This design was run with a modified .lib file in place of the original IHP SG13G2 PDK's. Gate delays, capacitances and power were changed (see the excerpt below), so these are not the results of the original IHP SG13G2. The PDK's .lef, .gds and wire RC files are unchanged.

### src/rtl/obstacle_manager.sv
// Obstacle manager for an endless-runner game. It spawns obstacles into a
// small set of slots, moves them toward the dino once per game tick, ramps
// the scroll speed, and detects a collision with the dino.
module obstacle_manager #(
   parameter int          NUM_SLOTS  = 3,
   parameter int          POS_W      = 10,
   parameter int          TYPE_W     = 3,
   parameter int          NUM_TYPES  = 5,
   parameter int          SPAWN_X    = 640,
   parameter int          DINO_X     = 64,
   parameter int          DINO_W     = 40,
   parameter int          HIT_H      = 48,
   parameter int          MIN_GAP    = 40,
   parameter int          GAP_MASK   = 15,
   parameter int          SPEED_INIT = 4,
   parameter int          SPEED_MAX  = 12,
   parameter int          SPEED_STEP = 256,
   parameter logic [15:0] SEED       = 16'hACE1
) (
   input  logic                        clk,
   input  logic                        rst,
   input  logic                        tick,
   input  logic                        start,
   input  logic [POS_W-1:0]            dino_h,
   output logic [NUM_SLOTS*POS_W-1:0]  danger_pos,
   output logic [NUM_SLOTS*TYPE_W-1:0] danger_type,
   output logic [NUM_SLOTS-1:0]        danger_en,
   output logic [1:0]                  game_state,
   output logic [3:0]                  speed,
   output logic                        hit
);

   localparam int STEP_W = (SPEED_STEP > 1) ? $clog2(SPEED_STEP) : 1;

   typedef enum logic [1:0] {
      ST_IDLE = 2'd0,
      ST_RUN  = 2'd1,
      ST_OVER = 2'd2
   } state_t;

   state_t                           state_q, state_d;
   logic [NUM_SLOTS-1:0][POS_W-1:0]  pos_q, pos_d;
   logic [NUM_SLOTS-1:0][TYPE_W-1:0] type_q, type_d;
   logic [NUM_SLOTS-1:0]             en_q, en_d;
   logic [7:0]                       gap_q, gap_d;
   logic [STEP_W-1:0]                step_q, step_d;
   logic [3:0]                       speed_q, speed_d;
   logic [15:0]                      lfsr_q, lfsr_d;
   logic                             hit_q, hit_d;

   logic [NUM_SLOTS-1:0] free_first;  // one-hot: lowest slot free before this tick
   logic [NUM_SLOTS-1:0] spawn_sel;
   logic [NUM_SLOTS-1:0] in_window;
   logic                 spawn_due;
   logic                 collide;
   logic                 lfsr_fb;
   logic [POS_W-1:0]     speed_px;
   logic [TYPE_W-1:0]    spawn_type;

   // Spawn decision, collision window and LFSR feedback from registered state.
   always_comb begin
      free_first = ~en_q & (en_q + NUM_SLOTS'(1));
      spawn_due  = ({24'd0, gap_q} >=
                    32'(MIN_GAP) + {24'd0, lfsr_q[7:0] & 8'(GAP_MASK)});
      spawn_sel  = spawn_due ? free_first : '0;
      spawn_type = TYPE_W'(lfsr_q[15:8] % 8'(NUM_TYPES));
      speed_px   = POS_W'(speed_q);
      lfsr_fb    = lfsr_q[0] ^ lfsr_q[2] ^ lfsr_q[3] ^ lfsr_q[5];
      in_window  = '0;
      // Widen by one bit so pos + 8 cannot wrap near the top of the range.
      for (int i = 0; i < NUM_SLOTS; i++) begin
         in_window[i] = en_q[i] &&
            (({1'b0, pos_q[i]} + (POS_W+1)'(8)) >= (POS_W+1)'(DINO_X)) &&
            ({1'b0, pos_q[i]} < (POS_W+1)'(DINO_X + DINO_W));
      end
      collide = (state_q == ST_RUN) && (|in_window) && (dino_h < POS_W'(HIT_H));
   end

   // Next-state logic for the game FSM, slots, gap/step counters, speed and LFSR.
   always_comb begin
      // NOTE: every _d starts from its _q so no branch can leave one unassigned and infer a latch.
      state_d = state_q;
      pos_d   = pos_q;
      type_d  = type_q;
      en_d    = en_q;
      gap_d   = gap_q;
      step_d  = step_q;
      speed_d = speed_q;
      lfsr_d  = lfsr_q;
      hit_d   = 1'b0;

      case (state_q)
         ST_IDLE: begin
            pos_d  = '0;
            type_d = '0;
            en_d   = '0;
            if (start) begin
               state_d = ST_RUN;
               gap_d   = '0;
               step_d  = '0;
               speed_d = 4'(SPEED_INIT);
               lfsr_d  = SEED;
            end
         end

         ST_RUN: begin
            if (collide) begin
               // The collision wins over any tick arriving in the same cycle.
               state_d = ST_OVER;
               hit_d   = 1'b1;
            end else if (tick) begin
               for (int i = 0; i < NUM_SLOTS; i++) begin
                  if (spawn_sel[i]) begin
                     pos_d[i]  = POS_W'(SPAWN_X);
                     type_d[i] = spawn_type;
                     en_d[i]   = 1'b1;
                  end else if (en_q[i]) begin
                     if (pos_q[i] >= speed_px) pos_d[i] = pos_q[i] - speed_px;
                     else                      en_d[i]  = 1'b0;
                  end
               end

               // A due spawn with no free slot leaves the counter climbing,
               // so it stays due until a slot frees up.
               if (|spawn_sel)            gap_d = '0;
               else if (gap_q != 8'hFF)   gap_d = gap_q + 8'd1;

               lfsr_d = {lfsr_fb, lfsr_q[15:1]};

               if (step_q == STEP_W'(SPEED_STEP - 1)) begin
                  step_d = '0;
                  if (speed_q < 4'(SPEED_MAX)) speed_d = speed_q + 4'd1;
               end else begin
                  step_d = step_q + STEP_W'(1);
               end
            end
         end

         ST_OVER: begin
            if (start) begin
               state_d = ST_IDLE;
               pos_d   = '0;
               type_d  = '0;
               en_d    = '0;
            end
         end

         default: begin
            state_d = ST_IDLE;
            pos_d   = '0;
            type_d  = '0;
            en_d    = '0;
         end
      endcase
   end

   // State registers; every output is driven straight from one of these flops.
   always_ff @(posedge clk or posedge rst) begin
      if (rst) begin
         // NOTE: the slot arrays are ordinary flops, not a RAM, so they take the async reset too.
         state_q <= ST_IDLE;
         pos_q   <= '0;
         type_q  <= '0;
         en_q    <= '0;
         gap_q   <= '0;
         step_q  <= '0;
         speed_q <= 4'(SPEED_INIT);
         lfsr_q  <= SEED;
         hit_q   <= 1'b0;
      end else begin
         // NOTE: non-blocking so every flop samples the pre-edge values of the others.
         state_q <= state_d;
         pos_q   <= pos_d;
         type_q  <= type_d;
         en_q    <= en_d;
         gap_q   <= gap_d;
         step_q  <= step_d;
         speed_q <= speed_d;
         lfsr_q  <= lfsr_d;
         hit_q   <= hit_d;
      end
   end

   assign danger_pos  = pos_q;
   assign danger_type = type_q;
   assign danger_en   = en_q;
   assign game_state  = state_q;
   assign speed       = speed_q;
   assign hit         = hit_q;

endmodule

### config.mk
export PLATFORM = ihp-sg13g2
export DESIGN_NAME = obstacle_manager
export DESIGN_NICKNAME = d
export VERILOG_FILES = /design/src/rtl/obstacle_manager.sv
export SDC_FILE = /design/constraint.sdc
export NUM_CORES = 1
export LEC_CHECK = 0
export BUFFER_PORTS_ARGS = -buffer_cell sg13g2_buf_2
export CORE_AREA = 18 18 150 153
export DETAILED_ROUTE_END_ITERATION = 8
export DIE_AREA = 0 0 168 171
export LIB_FILES = /design/modified/sg13g2_stdcell_typ_1p20V_25C.lib
export PLACE_DENSITY = 0.83
export SYNTH_ARGS = -nofsm -noshare
export SYNTH_HDL_FRONTEND = slang
export SYNTH_SLANG_ARGS = --single-unit
### constraint.sdc
create_clock -name clk -period 4.4 [get_ports clk]
set_clock_uncertainty 0.15 [all_clocks]
set_input_delay 0.66 -clock clk [delete_from_list [all_inputs] [get_ports clk]]
set_output_delay 0.66 -clock clk [all_outputs]
set_load 0.005 [all_outputs]
### ihp-sg13g2_excerpts/config.mk
# Some lines of ihp-sg13g2/config.mk
# A value set with ?= is a default, which the design's own settings replace.
export DONT_USE_CELLS += \
sg13g2_lgcp_1 \
sg13g2_sighold \
sg13g2_slgcp_1 \
sg13g2_dfrbp_2
export IO_PLACER_V ?= Metal2
export IO_PLACER_H ?= Metal3
export MIN_ROUTING_LAYER    ?= Metal2
export MAX_ROUTING_LAYER    ?= Metal5
### ihp-sg13g2_excerpts/tech.lef
# Some lines of ihp-sg13g2/lef/sg13g2_tech.lef
LAYER Metal1
  TYPE ROUTING ;
  DIRECTION HORIZONTAL ;
  PITCH 0.42 ;
  WIDTH 0.16 ;
END Metal1
LAYER Metal2
  TYPE ROUTING ;
  DIRECTION VERTICAL ;
  PITCH 0.48 ;
  WIDTH 0.20 ;
END Metal2
LAYER Metal3
  TYPE ROUTING ;
  DIRECTION HORIZONTAL ;
  PITCH 0.42 ;
  WIDTH 0.20 ;
END Metal3
LAYER Metal4
  TYPE ROUTING ;
  DIRECTION VERTICAL ;
  PITCH 0.48 ;
  WIDTH 0.20 ;
END Metal4
LAYER Metal5
  TYPE ROUTING ;
  DIRECTION HORIZONTAL ;
  PITCH 0.42 ;
  WIDTH 0.20 ;
END Metal5
# Some lines of ihp-sg13g2/lef/sg13g2_stdcell.lef
SITE CoreSite
  CLASS CORE ;
  SIZE 0.48 BY 3.78 ;
END CoreSite
### ihp-sg13g2_excerpts/setRC.tcl
# Some lines of ihp-sg13g2/setRC.tcl
# kohm/um and pF/um, for estimates until the routed wires are extracted.
set_layer_rc -layer Metal2 -resistance 2.53519E-03 -capacitance 1.69121E-04
set_layer_rc -layer Metal3 -resistance 1.54329E-03 -capacitance 1.82832E-04
set_layer_rc -layer Metal4 -resistance 6.31424E-04 -capacitance 1.66454E-04
set_layer_rc -layer Metal5 -resistance 6.84051E-04 -capacitance 8.57431E-05
set_wire_rc -signal -resistance 2.07259E-03 -capacitance 1.73072E-04
set_wire_rc -clock -resistance 2.48603E-03 -capacitance 1.44812E-04
### ihp-sg13g2_excerpts/modified/cells.lib
/* modified .lib: these are not the original PDK's values */
/* Excerpt of the modified library that the flow read. It holds, for a selection of cell families,
   the type with the most total area after synthesis (run 1). It also covers part of the worst setup
   path after synthesis (run 1). Some of that path's arcs have their delay table, with only the
   index points near the path's slews and loads. Where several tables fit an arc's edges, the
   slowest sets its delay; tables that set no delay on this path are left out. Further tables are
   examples, with their first few index points only. Other cells, attributes and tables are omitted.
   */
/* /design/modified/sg13g2_stdcell_typ_1p20V_25C.lib (modified) */
library (sg13g2_stdcell_typ_1p20V_25C) {
  delay_model : table_lookup;
  capacitive_load_unit (1,pf);
  leakage_power_unit : "1pW";
  time_unit : "1ns";
  voltage_unit : "1V";
  nom_voltage : 1.2;
  power_lut_template (POWER_7x7ds1) {
    variable_1 : input_transition_time;
    variable_2 : total_output_net_capacitance;
  }
  lu_table_template (TIMING_DELAY_7x7ds1) {
    variable_1 : input_net_transition;
    variable_2 : total_output_net_capacitance;
  }
  power_lut_template (passive_POWER_7x1ds1) {
    variable_1 : input_transition_time;
  }
  cell (sg13g2_a21o_1) {
    area : 12.7008;
    cell_leakage_power : 169.377;
    pin (X) {
      direction : "output";
      function : "((A1*A2)+B1)";
      timing () {
        related_pin : "B1";
        timing_sense : positive_unate;
        timing_type : combinational;
        when : "(A1 * !A2)";
        cell_fall (TIMING_DELAY_7x7ds1) {
          index_1 ("0.0186, 0.0966");
          index_2 ("0.001, 0.0234");
          values ( \
            "0.087436, 0.15011", \
            "0.118874, 0.181909" \
          );
        }
      }
    }
    pin (A1) {
      direction : "input";
      capacitance : 0.0026904;
    }
    pin (A2) {
      direction : "input";
      capacitance : 0.00277927;
    }
    pin (B1) {
      direction : "input";
      capacitance : 0.00260531;
    }
  }
  cell (sg13g2_and2_1) {
    area : 9.072;
    cell_leakage_power : 145.867;
    pin (X) {
      direction : "output";
      function : "(A*B)";
      timing () {
        related_pin : "A";
        timing_sense : positive_unate;
        timing_type : combinational;
        cell_rise (TIMING_DELAY_7x7ds1) {
          index_1 ("0.0186, 0.0966");
          index_2 ("0.001, 0.0234, 0.039");
          values ( \
            "0.0623196, 0.126977, 0.168058", \
            "0.092578, 0.15815, 0.19916" \
          );
        }
      }
    }
    pin (A) {
      direction : "input";
      capacitance : 0.00277139;
    }
    pin (B) {
      direction : "input";
      capacitance : 0.00276437;
    }
  }
  cell (sg13g2_buf_2) {
    area : 9.072;
    pin (X) {
      direction : "output";
      function : "A";
      timing () {
        related_pin : "A";
        timing_sense : positive_unate;
        timing_type : combinational;
        cell_fall (TIMING_DELAY_7x7ds1) {
          index_1 ("0.0186, 0.0966");
          index_2 ("0.001, 0.0468");
          values ( \
            "0.065321, 0.131148", \
            "0.104142, 0.171359" \
          );
        }
      }
    }
    pin (A) {
      direction : "input";
      capacitance : 0.00267165;
    }
  }
  cell (sg13g2_buf_4) {
    area : 14.5152;
    cell_leakage_power : 229.401;
    pin (X) {
      direction : "output";
      function : "A";
    }
    pin (A) {
      direction : "input";
      capacitance : 0.00377619;
    }
  }
  cell (sg13g2_dfrbpq_1) {
    area : 48.9888;
    cell_leakage_power : 566.673;
    pin (Q) {
      direction : "output";
      function : "IQ";
      timing () {
        related_pin : "CLK";
        timing_sense : non_unate;
        timing_type : rising_edge;
        cell_rise (TIMING_DELAY_7x7ds1) {
          index_1 ("0.0186, 0.0966, 0.174");
          index_2 ("0.001, 0.0234, 0.039");
          values ( \
            "0.218837, 0.310178, 0.370821", \
            "0.271436, 0.363583, 0.424388", \
            "0.307373, 0.39935, 0.460139" \
          );
        }
      }
    }
    pin (CLK) {
      direction : "input";
      capacitance : 0.00227114;
      internal_power () {
        rise_power (passive_POWER_7x1ds1) {
          index_1 ("0.0186, 0.0966, 0.174");
          values ( \
            "0.00817463, 0.00788877, 0.00790831" \
          );
        }
      }
    }
    pin (D) {
      direction : "input";
      capacitance : 0.00116409;
    }
    pin (RESET_B) {
      direction : "input";
      capacitance : 0.00417106;
    }
    ff (IQ,IQN) {
      clear : "RESET_B'";
      clocked_on : "CLK";
      next_state : "D";
    }
  }
  cell (sg13g2_inv_1) {
    area : 5.4432;
    cell_leakage_power : 55.4428;
    pin (Y) {
      direction : "output";
      function : "!(A)";
      timing () {
        related_pin : "A";
        timing_sense : negative_unate;
        timing_type : combinational;
        cell_rise (TIMING_DELAY_7x7ds1) {
          index_1 ("0.0186, 0.0966");
          index_2 ("0.001, 0.0234");
          values ( \
            "0.0180969, 0.0747093", \
            "0.0350534, 0.112094" \
          );
        }
      }
    }
    pin (A) {
      direction : "input";
      capacitance : 0.0025807;
    }
  }
  cell (sg13g2_mux2_1) {
    area : 18.144;
    cell_leakage_power : 273.436;
    pin (X) {
      direction : "output";
      function : "(!S*A0)+(S*A1)";
      timing () {
        related_pin : "A0";
        timing_sense : positive_unate;
        timing_type : combinational;
        cell_rise (TIMING_DELAY_7x7ds1) {
          index_1 ("0.0186, 0.0966");
          index_2 ("0.001, 0.0234");
          values ( \
            "0.0567666, 0.107509", \
            "0.0822841, 0.133266" \
          );
        }
      }
    }
    pin (A0) {
      direction : "input";
      capacitance : 0.00269713;
    }
    pin (A1) {
      direction : "input";
      capacitance : 0.00279807;
    }
    pin (S) {
      direction : "input";
      capacitance : 0.0048988;
    }
  }
  cell (sg13g2_nand2_1) {
    area : 7.2576;
    cell_leakage_power : 82.8705;
    pin (Y) {
      direction : "output";
      function : "!(A*B)";
      timing () {
        related_pin : "A";
        timing_sense : negative_unate;
        timing_type : combinational;
        cell_rise (TIMING_DELAY_7x7ds1) {
          index_1 ("0.0186, 0.0966");
          index_2 ("0.001, 0.0234, 0.039");
          values ( \
            "0.0190831, 0.0729627, 0.109281", \
            "0.0367127, 0.108791, 0.146404" \
          );
        }
      }
      internal_power () {
        related_pin : "B";
        rise_power (POWER_7x7ds1) {
          index_1 ("0.0186, 0.0966, 0.174");
          index_2 ("0.001, 0.0234, 0.039");
          values ( \
            "0.00189897, 0.0020426, 0.00201857", \
            "0.00175046, 0.00191008, 0.00191514", \
            "0.00186371, 0.00185004, 0.00188617" \
          );
        }
      }
    }
    pin (A) {
      direction : "input";
      capacitance : 0.00242418;
    }
    pin (B) {
      direction : "input";
      capacitance : 0.00250162;
    }
  }
  cell (sg13g2_nor2_1) {
    area : 7.2576;
    cell_leakage_power : 55.5587;
    pin (Y) {
      direction : "output";
      function : "!(A+B)";
    }
    pin (A) {
      direction : "input";
      capacitance : 0.00234132;
    }
    pin (B) {
      direction : "input";
      capacitance : 0.00224768;
    }
  }
  cell (sg13g2_nor4_2) {
    area : 21.7728;
    pin (Y) {
      direction : "output";
      function : "!(A+B+C+D)";
      timing () {
        related_pin : "C";
        timing_sense : negative_unate;
        timing_type : combinational;
        cell_fall (TIMING_DELAY_7x7ds1) {
          index_1 ("0.0186, 0.0966");
          index_2 ("0.001, 0.0468");
          values ( \
            "0.0247933, 0.072302", \
            "0.0507589, 0.114683" \
          );
        }
      }
    }
    pin (A) {
      direction : "input";
      capacitance : 0.00443434;
    }
    pin (B) {
      direction : "input";
      capacitance : 0.00440221;
    }
    pin (C) {
      direction : "input";
      capacitance : 0.00436749;
    }
    pin (D) {
      direction : "input";
      capacitance : 0.00426116;
    }
  }
  cell (sg13g2_o21ai_1) {
    area : 9.072;
    cell_leakage_power : 101.312;
    pin (Y) {
      direction : "output";
      function : "!((A1+A2)*B1)";
      timing () {
        related_pin : "A1";
        timing_sense : negative_unate;
        timing_type : combinational;
        cell_rise (TIMING_DELAY_7x7ds1) {
          index_1 ("0.0186, 0.0966");
          index_2 ("0.001, 0.0234");
          values ( \
            "0.0815466, 0.272825", \
            "0.116325, 0.312359" \
          );
        }
      }
      internal_power () {
        related_pin : "B1";
        rise_power (POWER_7x7ds1) {
          index_1 ("0.0186, 0.0966");
          index_2 ("0.001, 0.0234");
          values ( \
            "0.000949377, 0.00123727", \
            "0.000863401, 0.00110496" \
          );
        }
      }
    }
    pin (A1) {
      direction : "input";
      capacitance : 0.0030344;
    }
    pin (A2) {
      direction : "input";
      capacitance : 0.00300654;
    }
    pin (B1) {
      direction : "input";
      capacitance : 0.00288867;
    }
  }
  cell (sg13g2_or2_1) {
    area : 9.072;
    cell_leakage_power : 96.5118;
    pin (X) {
      direction : "output";
      function : "(A+B)";
      timing () {
        related_pin : "A";
        timing_sense : positive_unate;
        timing_type : combinational;
        cell_rise (TIMING_DELAY_7x7ds1) {
          index_1 ("0.0186, 0.0966");
          index_2 ("0.001, 0.0234");
          values ( \
            "0.0766587, 0.166384", \
            "0.127201, 0.217638" \
          );
        }
      }
    }
    pin (A) {
      direction : "input";
      capacitance : 0.00209844;
    }
    pin (B) {
      direction : "input";
      capacitance : 0.00195255;
    }
  }
  cell (sg13g2_xnor2_1) {
    area : 14.5152;
    cell_leakage_power : 134.389;
    pin (Y) {
      direction : "output";
      function : "!(A^B)";
      timing () {
        related_pin : "A";
        timing_sense : non_unate;
        timing_type : combinational;
        cell_rise (TIMING_DELAY_7x7ds1) {
          index_1 ("0.0186, 0.0966, 0.174");
          index_2 ("0.001, 0.0234");
          values ( \
            "0.0603797, 0.206921", \
            "0.090951, 0.242627", \
            "0.109942, 0.273467" \
          );
        }
      }
    }
    pin (A) {
      direction : "input";
      capacitance : 0.00432878;
    }
    pin (B) {
      direction : "input";
      capacitance : 0.003918;
    }
  }
}
Results with the modified .lib:
# Use of the excerpt's cells after synthesis (run 1)
synth_cell_usage:
  columns: ["cell", "n", "total_area_um2"]
  rows:
  - ["dfrbpq_1", 81, 3968.1]
  - ["o21ai_1", 79, 716.7]
  - ["nand2_1", 54, 391.9]
  - ["nor2_1", 50, 362.9]
  - ["a21o_1", 28, 355.6]
  - ["xnor2_1", 18, 261.3]
  - ["mux2_1", 11, 199.6]
  - ["buf_4", 13, 188.7]
  - ["inv_1", 34, 185.1]
  - ["and2_1", 17, 154.2]
  - ["buf_2", 15, 136.1]
  - ["or2_1", 11, 99.8]
  - ["nor4_2", 1, 21.8]
  - ["other types (27)", 215, 2305.4]
  - ["all cells", 627, 9347.1]

# Cell delays on the worst setup path before layout (run 1)
# No wires, ideal clock.
synth_path_start:
  kind: "input to register"
  port_arrival_ns: 0.6600
synth_path_arcs:
  columns: ["cell", "arc", "edges", "in_slew_ns", "fanout", "load_cap_pF", "arc_delay_ns"]
  rows:
  - ["nor4_1", "A->Y", "fall->rise", 0.0000, 1, 0.0024, 0.1144]
  - ["nand3_1", "A->Y", "rise->fall", 0.0936, 1, 0.0025, 0.0660]
  - ["a21o_1", "B1->X", "fall->fall", 0.0497, 1, 0.0026, 0.1045]
  - ["buf_2", "A->X", "fall->fall", 0.0260, 7, 0.0179, 0.0934]
  - ["nand2_1", "A->Y", "fall->rise", 0.0432, 1, 0.0089, 0.0456]
  - ["buf_8", "A->X", "rise->rise", 0.0497, 10, 0.0258, 0.0863]
  - ["or2_1", "A->X", "rise->rise", 0.0296, 1, 0.0089, 0.1154]
  - ["buf_8", "A->X", "rise->rise", 0.0637, 7, 0.0244, 0.0931]
  - ["nor4_2", "C->Y", "rise->fall", 0.0296, 1, 0.0025, 0.0301]
  - ["a21o_1", "B1->X", "fall->fall", 0.0420, 1, 0.0012, 0.0973]
synth_path_end:
  arrival_time_ns: 1.5062
  required_time_ns: 4.0842
  setup_slack_ns: 2.5780

Results with the modified .lib:
==> results of run 1 <==
sequential cells by signal, summed over array words and instances, names as in the netlist:
signal and count:
danger_type 9, speed 4, danger_en 3, step_q 8
lfsr_q 16, danger_pos 30, hit 1, game_state 2
gap_q 8
layer usage:
layer,track usage [%],vias to the layer above,part of all wire (%)
Metal3,12.1,173,41
Metal2,24.2,2162,55
Metal1,-,2371,-
Metal5,0,-,0
Metal4,0.277,0,4.6
cell usage after synthesis, types with 8 or more instances:
library cell,number
nand3_1,13
and2_1,17
nor3_1,29
nor2b_1,12
inv_1,34
and3_1,9
buf_4,13
nand2b_1,20
o21ai_1,79
a221oi_1,8
mux2_1,11
a21o_1,28
nor4_1,9
dfrbpq_1,81
a22oi_1,18
xor2_1,8
buf_1,13
nand2_1,54
a21oi_1,36
nor2_1,50
or2_1,11
xnor2_1,18
buf_2,15
worst max-delay path, cell delays in order, from the launching register on:
cell and delay, ns:
dfrbpq_1 0.30, buf_1 0.17, and2_1 0.12, or2_1 0.15
a221oi_1 0.18, o21ai_1 0.19, o21ai_1 0.24, buf_1 0.22
o21ai_1 0.11, a21oi_1 0.09, or2_1 0.12
kinds of logic (layout without fill, tap and decap cells):
group / after synthesis / count (layout)
compound gates: 173 / 173
xor+xnor: 26 / 26
buf+inv: 84 / 168
flops: 81 / 81
mux: 12 / 12
simple gates: 251 / 251
report_power, final:
group	switching, mW	internal [mW]	total, mW
combinational	0.414	0.319	0.733
sequential	0.171	0.987	1.16
clock	0.185	0.275	0.461
total	0.770	1.58	2.35
area by class of cell:
class	instances	area, sq um	share of cell area, %
sequential	81	3970	39.2
multi-input combinational	462	4610	45.6
clock buffer	32	501	4.95
inverter	37	207	2.05
timing repair buffer	99	824	8.15
path summary, 6_finish.rpt:
kind,from,endpoint,cells past startpoint
min reg2reg,danger_type[8],danger_type[8],2
max reg2reg,speed[2],danger_pos[10],10
max,speed[2],danger_pos[10],10
min,danger_type[8],danger_type[8],2
max in group asynchronous,rst,danger_pos[15],5
min in group asynchronous,rst,step_q[1],2
per-stage QoR:
| stage | std cells | hold slack, ns | setup WS [ns] |
|---|---|---|---|
| finish | 711 | 0.217 | 2.21 |
| global route | 711 | 0.243 | 2.00 |
| CTS | 711 | 0.223 | 2.22 |
| detailed placement | 679 | 0.208 | 2.09 |
| global placement | 679 | 0.202 | 2.11 |
| floorplan | 627 | 0.192 | 2.20 |
==> metrics.md, run 1 <==
| Metric | Value |
|---|---|
| Xor and xnor area share after synthesis | `4.04%` |
| Area grow syn2layout | `8.17%` |
| Postcts setup bufs | `0` |
| Reg clk slew, reported paths | `0.04 ns` |
| Main combinational cell family by area after synthesis | `simple AND/OR/NAND/NOR gates` |
| Syn_nets | `641` |
| Initial DRC Count | `353` |
| Fin Setup TNS | `0 ns` |
| Simple-gate share of the synthesized area | `23.8%` |
| Largest area contributor in the netlist | `dfrbpq_1` |
| Routed via count | `4706` |
| Synth unique cells | `40` |
| Final nets | `712` |
| Die span in x | `168 um` |
| Fin crit period | `2.19 ns` |
| Hold Path Class | `register to register` |
| Initial antenna violation count | `0` |
| Max Fclk | `456 MHz` |
| WL Metal3 | `7270 um` |
| Setup Crit Path Kind | `register to register` |
| DR WL/cell | `25.2 um` |
| Startpoint types | `register` |
| Row cnt | `35` |
| Fraction of the mapped netlist area in compound gates | `18.9%` |
| Mapped cell area | `0.00935 sq mm` |
| WL Metal4 | `821 um` |
| Routed length on Metal2 | `9810 um` |
| Die height | `171 um` |
| Dominant cells by area after synthesis | `dfrbpq_1 (42%), o21ai_1 (7.7%), nand2_1 (4.2%)` |
| Post-synthesis instance total | `627` |
| Failing checks | `max-fanout violations` |
| Vias in the first global route | `4606` |
| Slew margin rel. | `83.5%` |
| CP endpoint kind | `register` |
| Seq cells post-synth | `81` |
| Initial Utilization | `53.7%` |
| Average vias per placed instance | `6.62` |
| Total track usage | `8.72%` |
| Yosys top cell area share | `42.5%` |
| Post-Synthesis Mean Instance Area | `14.9 sq um` |
| Routability-driven placement congestion ratio | `0.483` |
| Power per Cell Area | `233 mW/mm^2` |
| R2R Setup Slk | `2.21 ns` |
| Slew Limit Fails | `0` |
| CTS Hold Bufs | `0` |
| DR pass1 iterations | `4` |
| Lkg Pwr | `432 nW` |
| Top FF cell, synth | `dfrbpq_1` |
| Global route overflow | `0` |
| Detailed-route wire length | `17900 um` |
| RSZ-0062 raised after global routing | `false` |
| Hold Fails Final Rpt | `0` |
| CTS resizes | `0` |
| Crit-path max FO | `8` |
| Worst-skew pair later-pin latency | `0.36 ns` |
| CTS sink cnt | `81` |
| Tcrit/Tclk final | `49.8%` |
| Die area | `0.0287 sq mm` |
| Port bufs | `58` |
| Register area share after synthesis | `42.5%` |
| TritonCTS clock tree | `built` |
| Syn. warnings | `1` |
| N_taps | `0` |
| Slew @ Worst Pin | `0.414 ns` |
| Final HPWL DP | `13900 um` |
| Pins over their fanout limit | `1` |
| H-tree levels | `4` |
| Largest net degree at the start of global routing | `17` |
| Fillers | `953` |
| Most frequent cells in the layout | `dfrbpq_1 (81), o21ai_1 (79), buf_2 (58), buf_1 (56), nand2_1 (54)` |
| Deepest clock path buffer count | `2` |
| Final core utilization | `58.1%` |
| Max-cap violation count | `0` |
| CP required | `4.45 ns` |
| Outcome | `finished with violations` |
| DRC Markers | `0` |
| Total power draw | `2.35 mW` |
| Cell area after layout | `0.0101 sq mm` |
| Layout cell share with drive strength beyond 1 | `13.1%` |
| Cell Area, Placed | `0.00961 sq mm` |
| CTS Buf Count | `17` |
| Antenna diode count | `0` |
| Io pins | `63` |
| Mux share of post-synthesis cell area | `2.54%` |
| First-pass GRT wire length | `29100 um` |
| Crit path DAT | `2.24 ns` |
| Most common cell after layout, fill and taps aside | `dfrbpq_1` |
| Post-DRT Antenna Nets | `0` |
| Core area | `0.0174 sq mm` |
| Maximum VDD drop | `6020 uV` |
| Clk root buf | `buf_4` |
| Setup violators final | `0` |
No activity file was read; power rests on OpenSTA's default activity.
==> run 2, diff against run 1 <==
- clock period: 4.4 -> 2.3 ns (I/O delays scaled with it)
Results with the modified .lib:
==> run 2 against run 1 <==
Net effect: the run still ends with max-fanout violations unresolved; highest routed layer unchanged; register-to-register slack worse by 2.0 ns; critical path type unchanged; sequential share of layout area down 0.26 points; via count up 1.4%.
==> metrics.md, run 2 (synthesis gave the netlist of run 1 again) <==
| Metric | Value |
|---|---|
| Initial antenna violation count | `0` |
| Setup Crit Path Kind | `register to register` |
| Most frequent cells in the layout | `dfrbpq_1 (81), o21ai_1 (79), buf_1 (64), buf_2 (59), nand2_1 (54)` |
| DR WL/cell | `25.4 um` |
| Layout cell share with drive strength beyond 1 | `13.1%` |
| Reg clk slew, reported paths | `0.04 ns` |
| Routed via count | `4774` |
| Io pins | `63` |
| Most common cell after layout, fill and taps aside | `dfrbpq_1` |
| Routed length on Metal2 | `9790 um` |
| Area of the multi-input gates | `0.00461 sq mm` |
| Startpoint types | `register` |
| Max-cap violation count | `0` |
| WL Metal3 | `7580 um` |
| RSZ-0062 raised after global routing | `false` |
| CP required | `2.33 ns` |
| Average vias per placed instance | `6.63` |
| CTS Buf Count | `17` |
| Row cnt | `35` |
| Hold WS | `0.0841 ns` |
| Antenna diode count | `0` |
| Vias in the first global route | `4551` |
| Fin crit period | `2.09 ns` |
| Die span in x | `168 um` |
| Fin Setup TNS | `0 ns` |
| DR pass1 iterations | `4` |
| Slew @ Worst Pin | `0.382 ns` |
| Hold Path Class | `input port to register` |
| Postcts setup bufs | `0` |
| Area grow syn2layout | `8.89%` |
| Final HPWL DP | `14300 um` |
| CTS resizes | `0` |
| Cell Area, Placed | `0.00968 sq mm` |
| Crit path DAT | `2.11 ns` |
| Register Area | `0.00397 sq mm` |
| Total track usage | `8.82%` |
| Slew Limit Fails | `0` |
| Post-route setup slack | `0.214 ns` |
| Crit-path max FO | `7` |
| Fillers | `954` |
| CTS sink cnt | `81` |
| Outcome | `finished with violations` |
| Power per Cell Area | `444 mW/mm^2` |
| Maximum VDD drop | `8190 uV` |
| Deepest clock path buffer count | `2` |
| Top routing layer in use | `Metal4` |
| CP endpoint kind | `register` |
| Dpl ws | `0.237 ns` |
| TritonCTS clock tree | `built` |
| Slew margin rel. | `84.8%` |
| Routability-driven placement congestion ratio | `0.478` |
| Final core utilization | `58.5%` |
| Die height | `171 um` |
| Port bufs | `58` |
| Final nets | `721` |
| Post-DRT Antenna Nets | `0` |
| N_taps | `0` |
| DP Cell Count | `688` |
| Die area | `0.0287 sq mm` |
| Global route overflow | `0` |
| WL Metal4 | `924 um` |
| Lkg Pwr | `429 nW` |
| Clk root buf | `buf_4` |
| Largest net degree at the start of global routing | `17` |
| DRC Markers | `0` |
| Pins over their fanout limit | `1` |
| Detailed-route wire length | `18300 um` |
| CTS Hold Bufs | `0` |
| Max reg flops | `30` |
| Core area | `0.0174 sq mm` |
| Initial Utilization | `53.7%` |
| Worst-skew pair later-pin latency | `0.36 ns` |
| First-pass GRT wire length | `29300 um` |
| Tcrit/Tclk final | `90.7%` |
| Initial DRC Count | `332` |
| H-tree levels | `4` |
| Setup violators final | `0` |
| Post-Layout Cell Count | `720` |
| Failing checks | `max-fanout violations` |
| Max Fclk | `479 MHz` |
| Cell area after layout | `0.0102 sq mm` |
| Total power draw | `4.52 mW` |
| Hold Fails Final Rpt | `0` |
## run 2: cell types whose count changed in the layout (fill, tap and decap cells not counted), sizes merged
cell  previous run  this run
buf            131       140
## run 2: per-layer routing
metal	GRT usage (%)	vias to the layer above
Metal5	0	-
Metal4	0.0325	0
Metal3	12.6	186
Metal2	24.2	2192
Metal1	-	2396
## run 2: layout make-up
| class | instances | share of cell area [%] |
|---|---|---|
| clock buffer | 32 | 4.92 |
| inverter | 37 | 2.03 |
| multi-input combinational | 462 | 45.3 |
| sequential | 81 | 39.0 |
| timing repair buffer | 108 | 8.75 |
## run 2: final timing paths
path / cells past startpoint / slack (ns) / start / end
worst max register to register: 9 / 0.21 / danger_pos[23] / danger_pos[26]
worst max-delay path: 9 / 0.21 / danger_pos[23] / danger_pos[26]
worst min-delay path: 3 / 0.08 / start / game_state[0]
max in group asynchronous: 4 / 1.14 / rst / danger_pos[3]
min in group asynchronous: 3 / 0.41 / rst / lfsr_q[4]
worst min register to register: 2 / 0.22 / danger_type[8] / danger_type[8]
## run 2: worst max-delay path, stage by stage, from the launching register on
cell and delay (ns):
dfrbpq_1 0.35, o21ai_1 0.15, mux2_1 0.10, a22oi_1 0.11
a21o_1 0.21, nand2_1 0.19, buf_1 0.20, buf_1 0.18
o21ai_1 0.18, o21ai_1 0.09
## run 2: power by group
part           internal (mW)  switching, mW
Clock                  0.527          0.358
Sequential              1.89          0.333
Combinational          0.615          0.800
